## config.mk

```make
export PLATFORM = ihp-sg13g2
export DESIGN_NAME = jtag_instruction_register
export DESIGN_NICKNAME = d
export VERILOG_FILES = /design/src/rtl/jtag_pkg.sv /design/src/rtl/jtag_instr_decode.sv /design/src/rtl/jtag_instruction_register.sv
export SDC_FILE = /design/constraint.sdc
export NUM_CORES = 1
export LEC_CHECK = 0
export BUFFER_PORTS_ARGS = -buffer_cell sg13g2_buf_2
export CAP_MARGIN = 20
export CORE_AREA = 20 20 83 86
export CTS_CLUSTER_DIAMETER = 40
export CTS_CLUSTER_SIZE = 8
export DETAILED_ROUTE_END_ITERATION = 10
export DIE_AREA = 0 0 103 106
export GPL_ROUTABILITY_DRIVEN = 0
export PLACE_DENSITY = 0.39
export SETUP_SLACK_MARGIN = 0.4
export SLEW_MARGIN = 40
export SYNTH_ARGS = -nofsm -noshare
export SYNTH_HDL_FRONTEND = slang
export SYNTH_SLANG_ARGS = --single-unit
export TNS_END_PERCENT = 30
```

## constraint.sdc

```tcl
create_clock -name TCK -period 0.98 [get_ports TCK]
set_input_delay 0.098 -clock TCK [delete_from_list [all_inputs] [get_ports TCK]]
set_output_delay 0.098 -clock TCK [all_outputs]
set_load 0.005 [all_outputs]
```

## src/rtl/jtag_pkg.sv

```systemverilog
// Shared JTAG instruction-register constants: default IR length, IR capture
// pattern and the opcode encodings (BYPASS is all-ones at any width).
package jtag_pkg;
  localparam int         IR_WIDTH_DEF = 4;
  localparam logic [1:0] IR_CAPTURE   = 2'b01;

  localparam int OP_EXTEST = 0;
  localparam int OP_SAMPLE = 1;
  localparam int OP_INTEST = 2;
  localparam int OP_IDCODE = 3;
endpackage

```

## src/rtl/jtag_instr_decode.sv

```systemverilog
// Combinational instruction decode to one-hot DR select and boundary mode.
// IDCODE decode exists only when JTAG_IDCODE_EN is defined.
module jtag_instr_decode
  import jtag_pkg::*;
#(
  parameter int IR_WIDTH = IR_WIDTH_DEF
) (
  input  logic [IR_WIDTH-1:0] instr_i,
  output logic                sel_bypass_o,
  output logic                sel_idcode_o,
  output logic                sel_bsr_o,
  output logic                mode_o
);
  logic is_extest, is_sample, is_intest, is_idcode;

  assign is_extest = (instr_i == IR_WIDTH'(OP_EXTEST));
  assign is_sample = (instr_i == IR_WIDTH'(OP_SAMPLE));
  assign is_intest = (instr_i == IR_WIDTH'(OP_INTEST));
`ifdef JTAG_IDCODE_EN
  assign is_idcode = (instr_i == IR_WIDTH'(OP_IDCODE));
`else
  assign is_idcode = 1'b0;
`endif

  // Undefined opcodes fall through to BYPASS, keeping the selects one-hot.
  assign sel_bsr_o    = is_extest | is_sample | is_intest;
  assign sel_idcode_o = is_idcode;
  assign sel_bypass_o = ~(is_extest | is_sample | is_intest | is_idcode);
  assign mode_o       = is_extest | is_intest;
endmodule

```

## src/rtl/jtag_instruction_register.sv

```systemverilog
// JTAG IR capture/shift/update, bypass and IDCODE data registers, TDO mux.
// Define JTAG_IDCODE_EN to include the IDCODE register and reset-to-IDCODE.
module jtag_instruction_register
  import jtag_pkg::*;
#(
  parameter int          IR_WIDTH     = IR_WIDTH_DEF,
  parameter logic [31:0] IDCODE_VALUE = 32'h1000_0001
) (
  input  logic                TCK,
  input  logic                Reset,
  input  logic                TDI,
  input  logic                CaptureIR,
  input  logic                ShiftIR,
  input  logic                UpdateIR,
  input  logic                CaptureDR,
  input  logic                ShiftDR,
  input  logic                UpdateDR,
  input  logic                BsrTdo,
  output logic                TDO,
  output logic                TdoEn,
  output logic [IR_WIDTH-1:0] InstrOut,
  output logic                SelBypass,
  output logic                SelIdcode,
  output logic                SelBsr,
  output logic                Mode
);
  localparam logic [IR_WIDTH-1:0] IR_CAP = IR_WIDTH'(IR_CAPTURE);
`ifdef JTAG_IDCODE_EN
  localparam logic [IR_WIDTH-1:0] INSTR_RST = IR_WIDTH'(OP_IDCODE);
`else
  localparam logic [IR_WIDTH-1:0] INSTR_RST = '1;
`endif

  logic [IR_WIDTH-1:0] ir_shift_q, ir_shift_d;
  logic [IR_WIDTH-1:0] instr_q, instr_d;
  logic                bypass_q, bypass_d;
  logic                dr_tdo;

  // Update is only honoured when no capture/shift is asserted alongside it.
  always_comb begin
    ir_shift_d = ir_shift_q;
    instr_d    = instr_q;
    if (CaptureIR)     ir_shift_d = IR_CAP;
    else if (ShiftIR)  ir_shift_d = {TDI, ir_shift_q[IR_WIDTH-1:1]};
    else if (UpdateIR) instr_d    = ir_shift_q;
  end

  always_comb begin
    bypass_d = bypass_q;
    if (CaptureDR && SelBypass)    bypass_d = 1'b0;
    else if (ShiftDR && SelBypass) bypass_d = TDI;
  end

  always_ff @(posedge TCK or posedge Reset) begin
    if (Reset) begin
      ir_shift_q <= IR_CAP;
      instr_q    <= INSTR_RST;
      bypass_q   <= 1'b0;
    end else begin
      ir_shift_q <= ir_shift_d;
      instr_q    <= instr_d;
      bypass_q   <= bypass_d;
    end
  end

`ifdef JTAG_IDCODE_EN
  logic [31:0] id_q, id_d;

  always_comb begin
    id_d = id_q;
    if (CaptureDR && SelIdcode)    id_d = IDCODE_VALUE;
    else if (ShiftDR && SelIdcode) id_d = {TDI, id_q[31:1]};
  end

  always_ff @(posedge TCK or posedge Reset) begin
    if (Reset) id_q <= IDCODE_VALUE;
    else       id_q <= id_d;
  end

  always_comb begin
    dr_tdo = BsrTdo;
    if (SelBypass)      dr_tdo = bypass_q;
    else if (SelIdcode) dr_tdo = id_q[0];
  end

  logic unused_ok;
  assign unused_ok = &{1'b0, UpdateDR};
`else
  always_comb begin
    dr_tdo = BsrTdo;
    if (SelBypass) dr_tdo = bypass_q;
  end

  logic unused_ok;
  assign unused_ok = &{1'b0, UpdateDR, IDCODE_VALUE};
`endif

  // TDO is combinational so the pre-shift LSB appears in the first shift cycle.
  always_comb begin
    TDO = 1'b0;
    if (ShiftIR)      TDO = ir_shift_q[0];
    else if (ShiftDR) TDO = dr_tdo;
  end

  assign TdoEn    = ShiftIR | ShiftDR;
  assign InstrOut = instr_q;

  jtag_instr_decode #(.IR_WIDTH(IR_WIDTH)) u_dec (
    .instr_i      (instr_q),
    .sel_bypass_o (SelBypass),
    .sel_idcode_o (SelIdcode),
    .sel_bsr_o    (SelBsr),
    .mode_o       (Mode)
  );
endmodule
```

# --- Yosys cells after proc, flatten, opt, wreduce, memory -nomap -nowiden ---
# Cells that the tools add are included.
# W data, S select, Z words.
classes:
  addsub: 0
  mul: 0
  div_mod_pow: 0
  n_lt_le_gt_ge: 0
  n_eq_ne: 2
  n_shift: 0
  mux: 7
  bitwise: 7
  n_reduce_logical: 6
ops:
  columns: ["op", "n"]
  rows:
  - ["$mux W4", 2]
  - ["$mux W1", 5]
  - ["$eq A4 B1 Y1 const B", 1]
  - ["$eq A4 B2 Y1 const B", 1]
  - ["$logic_not A4 Y1", 1]
  - ["$or A1 B1 Y1", 4]
  - ["$reduce_bool A2 Y1", 2]
  - ["$not A1 Y1", 3]
  - ["$reduce_and A3 Y1", 1]
  - ["$logic_and A1 B1 Y1", 2]
word_totals:
  regBits: 9
  latch_bits: 0
  ram_bits: 0
  romBits: 0
  wordCells: 25
  memories: 0

# --- Depth between registers and ports, before layout ---
# Gate-level depths: netlist (run 1).
logic_depth:
  ltp_word: 7
  mapped_depth: 3
  ltp_nobuf: 3

# --- Hierarchy ---
# From an unflattened synthesis (run 1), not the netlist that was laid out.
unflattened:
  cells_unflattened: 52
  area_unflattened_um2: 832.8
by_module_without_submodules:
  columns: ["mod", "instances", "cells_each", "area_each_um2"]
  rows:
  - ["jtag_instruction_register", 1, 46, 780.2]
  - ["jtag_instr_decode", 1, 6, 52.6]

# --- Worst setup path before layout (run 1) ---
# No wires, ideal clock.
synth_path:
  kind: "register -> register"
  start: "register instr_q[3] (netlist: InstrOut[3])"
  end: "register bypass_q"
  setup_time_ps: 125
  arrival_time_ps: 474
  slack_ps: 380
  path_stages_with_launch: 4
  n_path_buf: 0
  period_less_slack_ps: 600
  cell_sequence: "dfrbpq_1 -> and2_1 -> a21o_1 -> nand3_1"
synth_via:
  elab_chain_cells: 6
synth_rtl:
  columns: ["item", "line_no", "rtl"]
  rows:
  - ["start, declared", "jtag_instruction_register.sv:35", "logic [IR_WIDTH-1:0] instr_q, instr_d;"]
  - ["start signal, assigned", "jtag_instruction_register.sv:61", "instr_q <= instr_d;"]
  - ["$eq A4 B1 Y1 or $logic_not A4 Y1 (tied branches)", "jtag_instr_decode.sv:17, jtag_instr_decode.sv:16", null]
  - ["$or A1 B1 Y1", "jtag_instr_decode.sv:28", "assign sel_bypass_o = ~(is_extest | is_sample | is_intest | is_idcode);"]
  - ["$or A1 B1 Y1 (*)", "jtag_instr_decode.sv:28", null]
  - ["$not A1 Y1 (*)", "jtag_instr_decode.sv:28", null]
  - ["$logic_and A1 B1 Y1 (on tied branches)", "jtag_instruction_register.sv:50, jtag_instruction_register.sv:51", null]
  - ["$mux W1 or $reduce_bool A2 Y1 (tied branches)", null, null]
  - ["end signal, assigned", "jtag_instruction_register.sv:62", "bypass_q <= bypass_d;"]
  - ["end, declared", "jtag_instruction_register.sv:36", "logic bypass_q, bypass_d;"]
# Every way passes the cells marked *; elsewhere a longest branch is shown, timed or not.
# A chain may end at the register's enable or synchronous reset.

# --- Worst setup path in the final report (run 1) ---
layout_path:
  start: "register instr_q[2] (netlist: InstrOut[2])"
  end: "output port TDO"
layout_via:
  elab_chain_cells: 6
layout_rtl:
  columns: ["item", "line_no", "rtl"]
  rows:
  - ["$eq A4 B1 Y1 or $logic_not A4 Y1 (tied branches)", "jtag_instr_decode.sv:17, jtag_instr_decode.sv:16", null]
  - ["$or A1 B1 Y1", "jtag_instr_decode.sv:28", null]
  - ["$or A1 B1 Y1 (*)", "jtag_instr_decode.sv:28", null]
  - ["$mux W1 (*)", "jtag_instruction_register.sv:91", "if (SelBypass) dr_tdo = bypass_q;"]
  - ["$mux W1 (*)", "jtag_instruction_register.sv:102", "else if (ShiftDR) TDO = dr_tdo;"]
  - ["$mux W1 (*)", "jtag_instruction_register.sv:101", "if (ShiftIR) TDO = ir_shift_q[0];"]
  - ["end, declared", "jtag_instruction_register.sv:19", "output logic TDO,"]
# Marks and branches as above.

==> results of run 1 <==
==> stage by stage <==
| step | util, % | std cells | setup WS, ns | hold WS, ns |
|---|---|---|---|---|
| after floorplan | - | 56 | 0.409 | 0.151 |
| after global placement | 27.3 | 73 | 0.250 | 0.263 |
| after detailed placement | 27.3 | 73 | 0.264 | 0.261 |
| after CTS | 29.3 | 82 | 0.129 | 0.0827 |
| after global routing | 29.3 | 82 | 0.0626 | 0.0842 |
| final | 29.3 | 82 | 0.138 | 0.0890 |
==> synth_stat cells (all sizes together) <==
| cell type | instances | area (µm²) |
|---|---|---|
| inv | 10 | 54.4 |
| dfrbpq | 9 | 441 |
| nand2 | 5 | 36.3 |
| nand2b | 5 | 45.4 |
| a21oi | 4 | 36.3 |
| mux2 | 4 | 72.6 |
| and2 | 3 | 27.2 |
| nand3 | 3 | 27.2 |
| a21o | 2 | 25.4 |
| buf | 2 | 16.3 |
| nand3b | 2 | 25.4 |
| or2 | 2 | 18.1 |
| nand4 | 1 | 10.9 |
| nor2 | 1 | 7.26 |
| nor2b | 1 | 9.07 |
| nor3 | 1 | 16.3 |
| tielo | 1 | 7.26 |
==> kinds of logic (layout without fill, tap and decap cells) <==
group | count (synthesis) | after routing | share of synthesized area [%]
and+or+nand+nor | 24 | 24 | 25.5
buffers and inverters | 12 | 38 | 8.07
DFF | 9 | 9 | 50.3
AOI/OAI and AO/OA | 6 | 6 | 7.04
muxes | 4 | 4 | 8.28
other | 1 | 1 | 0.828
==> worst max path at each step <==
stage / to / slack [ns] / depth (start not counted)
2_1_floorplan: bypass_q$_DFFE_PP0P_ / 0.41 / 3
3_5_place_dp: TDO / 0.26 / 4
4_1_cts: TDO / 0.13 / 4
6_report: TDO / 0.14 / 4
3_3_place_gp: InstrOut[3]$_DFFE_PP1P_ / 0.25 / 3
5_1_grt: TDO / 0.06 / 4
==> flip-flops by register name, indices dropped and copies added (netlist names) <==
register / cells
InstrOut: 4
ir_shift_q: 4
bypass_q: 1
==> power breakdown <==
group / switching [µW] / total [µW] / internal [µW]
logic: 68.4 / 151 / 82.5
registers: 16.5 / 554 / 538
clock network: 82.1 / 146 / 63.9
total: 167 / 851 / 684
==> per-layer routing <==
metal | global-route usage, % | vias up | part of all wire (%) | wire, µm
Metal1 | - | 233 | - | -
Metal2 | 6.71 | 173 | 52 | 1020
Metal3 | 4.51 | 0 | 48 | 919
Metal4 | 0 | 0 | 0 | 0
Metal5 | 0 | - | 0 | 0
==> layout make-up <==
type	instances	area, µm²
fillers	280	2670
flip-flops and latches	9	448
multi-input cells	34	359
repair buffers	24	205
inverters	10	54.4
clock buffers	3	27.2
tie cells	1	7.26
clock inverters	1	5.44
==> placed cells by master, fill, tap and decap left out <==
master / instances
dfrbpq_1: 5
nor3_2: 1
inv_1: 11
or2_1: 2
a21o_1: 2
nor2_1: 1
tielo: 1
nor2b_1: 1
nand3_1: 3
nand4_1: 1
a21oi_1: 4
dfrbpq_2: 4
nand2_1: 5
and2_1: 2
buf_1: 7
mux2_1: 4
and2_2: 1
nand3b_1: 2
nand2b_1: 5
buf_2: 20
==> timing repair <==
| action | in CTS | in global routing |
|---|---|---|
| setup buffers | 5 | 0 |
| pin swaps | 3 | 2 |
| setup endpoints to repair | 9 | 9 |
| cloned | 0 | 0 |
| hold endpoints to repair | 0 | 0 |
| gates resized for setup | 4 | 0 |
==> reports/results.txt, run 1 <==
Worst Hold Depth: 2
Crit path DAT: 0.74 ns
Total power: 851 µW
Seq cells post-synth: 9
Final wirelength: 1.93 mm
Hold buffer count at cts: 0
Drt initial violations: 26
Final period utilization: 85.9%
R2R Path End: bypass_q$_DFFE_PP0P_
Area grow syn2layout: 26.3%
DIE HEIGHT: 106 µm
Startpoint types: register
H-tree depth: 1
Via count: 406
Root buf cell: buf_2
Hold Crit Class: primary input to register
Worst-Skew Late Latency: 0.16 ns
Delay-heaviest family, CP: flip-flops
Setup TNS: 0 ns
Slowest CP cell: dfrbpq_2
Final Cell Area: 1110 µm²
Fmax: 1.19 GHz
RR Startpoint: InstrOut[1]$_DFFE_PP1P_
Buf/Inv on CP: 1
HPWL Detailed: 1.43 mm
CTS Sinks: 9
Worst Setup SP: InstrOut[2]$_DFFE_PP1P_
Worst reg2reg path depth: 4
Status: complete, no violations
Initial antenna violation count: 0
Clock buffer count from CTS: 3
Worst setup EP type: primary output
Gr usage total: 2.73%
CTS clk-pin slew, worst paths: 0.06 ns
Leak: 0.167 µW
Req. time, crit path: 0.88 ns
CP cell instances: and2_2, a21o_1, nand3_1, buf_2
Max VDD drop: 3.09 mV
Nets: 93
First-pass GRT wire length: 3.11 mm
Residual overflow from global routing: 0
Avg Cell Area, Syn: 15.6 µm²
Max Cap Viol: 0
Crit-path max cell delay: 0.20 ns
I/O pins: 20
Syn nets: 66
Hold_sp: CaptureIR
Max-fanout violation count: 0
Share of cells above drive strength 1: 31.7%
Synthesis Warnings: 1
DRC: 0
Hold Vio Cnt, Final: 0
Largest net degree at the start of global routing: 9
Setup CP Type: register to primary output
CTS Buffer Depth: 2
Period minus WS final: 0.842 ns
Diodes inserted: 0
Relative slew slack: 92.1%
Final ANT Viol Nets: 0
Post-synthesis sequential area ratio: 50.3%
Placed Area: 1030 µm²
# setup viols final: 0
Drt first pass iters: 2
Site row count: 16
Synthesized area: 876 µm²
Vias in the first global route: 497
Horiz. Die Dim: 103 µm
Via/cell ratio: 4.95
CTS tree: built
R2r setup slk: 0.28 ns
Hold endpoint: ir_shift_q[1]$_DFFE_PP0P_
DIE AREA: 10900 µm²
DR WL/cell: 23.6 µm
Crit path max fanout: 5
Core area: 3770 µm²
Pwr/cell area: 769 nW/µm²
Yosys cell types: 18
Skew final: 0.00232 ns
Actual slew at the worst max-slew pin: 0.197 ns
Initial Util: 23.2%
Port bufs: 17
# Taps: 0
RSZ-0062 raised after global routing: yes
Slew Viols, Final: 0
Mapped Cells: 56
No activity file was read; power rests on OpenSTA's default activity.
==> run 2, diff against run 1 <==
GPL_TIMING_DRIVEN = 0   (was unset)
PLACE_DENSITY = 0.38   (was 0.39)
SYNTH_HIERARCHICAL = 1   (was unset)
==> run 2 against run 1 <==
The flow now finishes with violations (setup timing). Non-clock buffer count up 3. Global-route usage decreased by 0.21 points. Synthesized area decreased by 5.0%. Synthesized cell count shrank 7.1%. Sequential power down 2%. Combinational power increased by 23%. Clock-buffer cell count did not move. Sequential cell count did not move. Routed wire length down 7.5%. Via count shrank 4.4%. Fmax shrank 26%.
==> reports/results.txt, run 2 <==
Avg Cell Area, Syn: 16.0 µm²
Clk pwr share: 17.0%
Setup CP Type: register to primary output
I/O pins: 20
Top cells by count, synth: inv_1 (10), dfrbpq_1 (9), nand2_1 (7)
Top post-synthesis cells by area: dfrbpq_1 (53%), mux2_1 (11%), inv_1 (6.5%)
Max VDD drop: 2.16 mV
Drt first pass iters: 2
Final ANT Viol Nets: 0
DIE HEIGHT: 106 µm
Post-synthesis sequential area ratio: 52.9%
Residual overflow from global routing: 0
Psw: 170 µW
Via/cell ratio: 4.79
Via count: 388
CTS tree: built
Worst setup EP type: primary output
Synthesized area: 833 µm²
Fraction of the mapped netlist area in simple logic gates: 17.6%
Largest area contributor in the netlist: dfrbpq_1
Final Util: 30.4%
Fmax: 0.882 GHz
Synthesis Warnings: 4
Internal cell power: 705 µW
CTS clk-pin slew, worst paths: 0.06 ns
HPWL Detailed: 1.42 mm
Post-placement setup slack: -0.0204 ns
Share of cells above drive strength 1: 39.5%
Actual slew at the worst max-slew pin: 0.239 ns
Diodes inserted: 0
Final wirelength: 1.79 mm
Skew final: 0.000916 ns
Relative slew slack: 90.5%
Mux contribution to synthesized area: 10.9%
Hold WS: 0.0907 ns
First-pass GRT wire length: 2.73 mm
Vias in the first global route: 417
Final setup margin: -0.154 ns
Site row count: 16
Largest net degree at the start of global routing: 9
Most common cell in the netlist: inv_1
Seq cells post-synth: 9
Status: complete, but fails checks
Area grow syn2layout: 37.7%
Slowest CP cell: dfrbpq_2
Max Cap Viol: 0
Worst-Skew Late Latency: 0.16 ns
Nets: 92
Hold Vio Cnt, Final: 0
CP cell instances: inv_2, or2_1, a21o_2, mux2_1, nand2_1, o21ai_1, buf_2
Compound-gate portion of the synthesized area: 9.15%
Setup TNS: -0.175 ns
CTS Buffer Depth: 2
Startpoint types: register
DR WL/cell: 22.1 µm
CTS Sinks: 9
Req. time, crit path: 0.88 ns
Period minus WS final: 1.13 ns
DRC: 0
Horiz. Die Dim: 103 µm
Hold Crit Class: primary input to register
Hold buffer count at cts: 0
Leak: 0.166 µW
XOR/XNOR share of the synthesized area: 0%
Sw Ratio: 19.5%
Final Cell Area: 1150 µm²
RSZ-0062 raised after global routing: yes
Crit path max fanout: 3
Final period utilization: 116%
Syn nets: 62
Failing checks: setup timing
Initial antenna violation count: 0
Yosys cell types: 15
Crit path DAT: 1.04 ns
Synth Flop Type: dfrbpq_1
Pwr/cell area: 763 nW/µm²
# setup viols final: 2
Share of the synthesized area in the top cell type: 52.9%
Port bufs: 17
Mapped Cells: 52
Gate power share: 21.1%
Core area: 3770 µm²
Gr usage total: 2.51%
Initial Util: 22.1%
Largest family of logic cells by synthesized area: simple AND/OR/NAND/NOR gates
DIE AREA: 10900 µm²
H-tree depth: 1
Placed Area: 1000 µm²
Root buf cell: buf_2
Most common cell after layout, fill and taps aside: buf_2
Max-fanout violation count: 0
# Taps: 0
Drt initial violations: 14
Most frequent cells in the layout: buf_2 (19), buf_1 (8), nand2_1 (7), inv_1 (7)
Seq pwr share: 61.9%
Clock buffer count from CTS: 3
Slew Viols, Final: 0
Crit-path max cell delay: 0.20 ns
==> run 2: changes by cell type after synthesis, sizes merged, moves of 2 or more <==
cell / change
nand3b: -2
o21ai: +3
nand2: +2
and2: -3
nand3: -3
==> run 2: critical path: cells and delay by family (launching register included) <==
family	cells	cell delay (ns)
AOI/OAI and AO/OA	2	0.24
DFF	1	0.20
and+or+nand+nor	2	0.18
muxes	1	0.14
buffers and inverters	2	0.12
==> run 2: final cells by class <==
type	instances	area, µm²
inverter	10	68.9
tie	1	7.26
sequential	9	448
multi-input combinational	30	316
buffer	2	16.3
clock buffer	3	27.2
fill	275	2630
clock inverter	1	5.44
timing repair buffer	25	258
==> run 2: through the flow <==
stage	total power (µW)	cells
3_5_place_dp	683	71
6_report	875	81
4_1_cts	850	79
5_1_grt	923	81
2_1_floorplan	613	52
3_3_place_gp	680	69
==> run 2: routing by layer <==
layer | track usage, % | vias to the layer above | routed length, µm
Metal2 | 5.98 | 160 | 932
Metal5 | 0 | - | 0
Metal1 | - | 226 | -
Metal3 | 4.31 | 2 | 852
Metal4 | 0 | 0 | 2
==> run 2: cell families (layout without fill, tap and decap cells) <==
family                 Yosys count  in the layout
and+or+nand+nor                 17             17
muxes                            5              5
buffers and inverters           12             41
DFF                              9              9
AOI/OAI and AO/OA                8              8
other                            1              1
==> run 2: path summary, 6_finish.rpt <==
| check | cells after the start | slack (ns) | endpoint | startpoint |
|---|---|---|---|---|
| min | 2 | 0.09 | ir_shift_q[2]$_DFFE_PP0P_ | CaptureIR |
| min reg2reg | 2 | 0.29 | bypass_q$_DFFE_PP0P_ | bypass_q$_DFFE_PP0P_ |
| max reg2reg | 8 | 0.06 | bypass_q$_DFFE_PP0P_ | InstrOut[3]$_DFFE_PP1P_ |
| max | 7 | -0.15 | TDO | InstrOut[3]$_DFFE_PP1P_ |
| max in group asynchronous | 3 | 0.52 | InstrOut[0]$_DFFE_PP1P_ | Reset |
| min in group asynchronous | 2 | 0.16 | ir_shift_q[0]$_DFFE_PP1P_ | Reset |
==> run 2: timing repair <==
| item | CTS | global route |
|---|---|---|
| pin swaps | 2 | 2 |
| setup buffers | 4 | 2 |
| endpoints found under the setup margin | 9 | 9 |
| resized for setup | 8 | 6 |
==> run 2: power groups by stage <==
stage | Combinational (µW) | Clock (µW) | Sequential (µW)
after detailed placement | 139 | 0 | 544
after global placement | 136 | 0 | 544
after global routing | 206 | 173 | 545
after floorplan | 72.9 | 0 | 540
final | 185 | 148 | 542
after CTS | 154 | 156 | 541
==> run 3, diff against run 2 <==
PLACE_DENSITY = 0.39   (was 0.38)
SYNTH_HIERARCHICAL = unset   (was 1)
==> run 3 against run 2 <==
The flow now finishes without violations. Sequential power up 2%. Final cell count up 6.2%. Clock-buffer cell count unchanged. Non-clock buffer count up 1. Worst setup slack better by 0.29 ns. Critical path depth down 3. First-iteration DRC count down 7.1%. Routed wire length up 1.1%. Utilization down 0.24 points. Die area unchanged. Largest power group unchanged.
==> reports/results.txt, run 3 (synthesized netlist as in run 1, its figures left out) <==
HPWL Detailed: 1.41 mm
Fin cells: 86
RSZ-0062 raised after global routing: yes
Drt initial violations: 13
CTS Sinks: 9
Fillers: 278
CTS Buffer Depth: 2
# Taps: 0
Nets: 97
DIE HEIGHT: 106 µm
Share of cells above drive strength 1: 31.4%
Req. time, crit path: 0.88 ns
Max VDD drop: 1.99 mV
Via count: 415
Gr usage total: 2.60%
Via/cell ratio: 4.83
Final period utilization: 86.0%
I/O pins: 20
Hold Crit Class: primary input to register
CTS tree: built
Area occupied by multi-input gates: 359 µm²
Fmax: 1.19 GHz
Initial antenna violation count: 0
Hold buffer count at cts: 0
Grt Metal3 use: 4.74%
DR WL/cell: 21.0 µm
Register area: 448 µm²
Most common cell after layout, fill and taps aside: buf_2
Actual slew at the worst max-slew pin: 0.223 ns
Relative slew slack: 91.1%
Pwr/cell area: 748 nW/µm²
Final Util: 30.1%
Total power: 851 µW
Largest net degree at the start of global routing: 9
Worst-Skew Late Latency: 0.16 ns
# setup viols final: 0
Startpoint types: register
Initial Util: 23.2%
Metal2 usage: 5.79%
Site row count: 16
Final ANT Viol Nets: 0
Period minus WS final: 0.843 ns
Final setup margin: 0.137 ns
DP Cell Count: 75
Hold Vio Cnt, Final: 0
Root buf cell: buf_2
Core area: 3770 µm²
Worst setup EP type: primary output
Slew Viols, Final: 0
Status: complete, no violations
Vias in the first global route: 479
Worst Hold Depth: 2
Clock buffer count from CTS: 3
CTS clk-pin slew, worst paths: 0.06 ns
Setup TNS: 0 ns
DIE AREA: 10900 µm²
Horiz. Die Dim: 103 µm
Metal4 GRT Util: 0%
Setup CP Type: register to primary output
Post-placement setup slack: 0.233 ns
Max-fanout violation count: 0
Drt first pass iters: 3
Diodes inserted: 0
First-pass GRT wire length: 2.93 mm
Skew final: 0.00782 ns
Leak: 0.165 µW
Area grow syn2layout: 29.8%
Crit path max fanout: 4
DRC: 0
Residual overflow from global routing: 0
Most frequent cells in the layout: buf_2 (21), inv_1 (11), buf_1 (10)
Most Used Layer, Global Route: Metal2
H-tree depth: 1
Worst reg2reg path depth: 5
Final wirelength: 1.81 mm
Max Cap Viol: 0
Port bufs: 17
Crit path DAT: 0.74 ns
## run 3: cell count changes in the layout (fill, tap and decap cells not counted), sizes merged, moves of 2 or more
cell    previous run  this run
nand2              7         5
nand3b             0         2
nand3              0         3
and2               0         3
o21ai              3         0
## run 3: final timing paths
| check | to | from | slack [ns] |
|---|---|---|---|
| min reg2reg | ir_shift_q[1]$_DFFE_PP0P_ | ir_shift_q[2]$_DFFE_PP0P_ | 0.31 |
| max in group asynchronous | InstrOut[0]$_DFFE_PP1P_ | Reset | 0.54 |
| min | ir_shift_q[3]$_DFFE_PP0P_ | CaptureIR | 0.09 |
| min in group asynchronous | ir_shift_q[3]$_DFFE_PP0P_ | Reset | 0.14 |
| max reg2reg | bypass_q$_DFFE_PP0P_ | InstrOut[1]$_DFFE_PP1P_ | 0.24 |
| max | TDO | InstrOut[1]$_DFFE_PP1P_ | 0.14 |
## run 3: power by group
part	total, µW	switching (µW)	internal (µW)
logic	154	66.8	86.9
clock network	144	80.0	63.9
registers	553	15.0	538
## run 3: metrics by stage
step	area, µm²	hold slack [ns]
floorplan	878	0.151
global placement	1030	0.263
detailed placement	1050	0.261
CTS	1130	0.0833
global route	1140	0.0854
finish	1140	0.0864
## run 3: worst max-delay path, cell delays in order, from the launching register on
cell      delay (ns)
dfrbpq_2        0.20
or2_1           0.11
a21o_1          0.12
nand3_1         0.07
buf_2           0.09
## run 3: repair_timing
action                     4_1_cts  5_1_grt
setup buffers                    6        1
setup endpoints to repair        9       13
resized for setup                4        0
pin swaps                        2        3
## run 3: cell type report
type	count	share of cell area [%]
flip-flops and latches	9	39.4
plain buffers	2	1.44
tie cells	1	0.638
inverters	10	4.78
clock buffers	3	2.39
repair buffers	26	19.3
multi-input cells	34	31.6
clock inverters	1	0.478
## run 3: layer usage
metal   vias to the layer above  wire (µm)
Metal4                        0          0
Metal5                        -          0
Metal2                      174        880
Metal3                        0        927
Metal1                      241          -
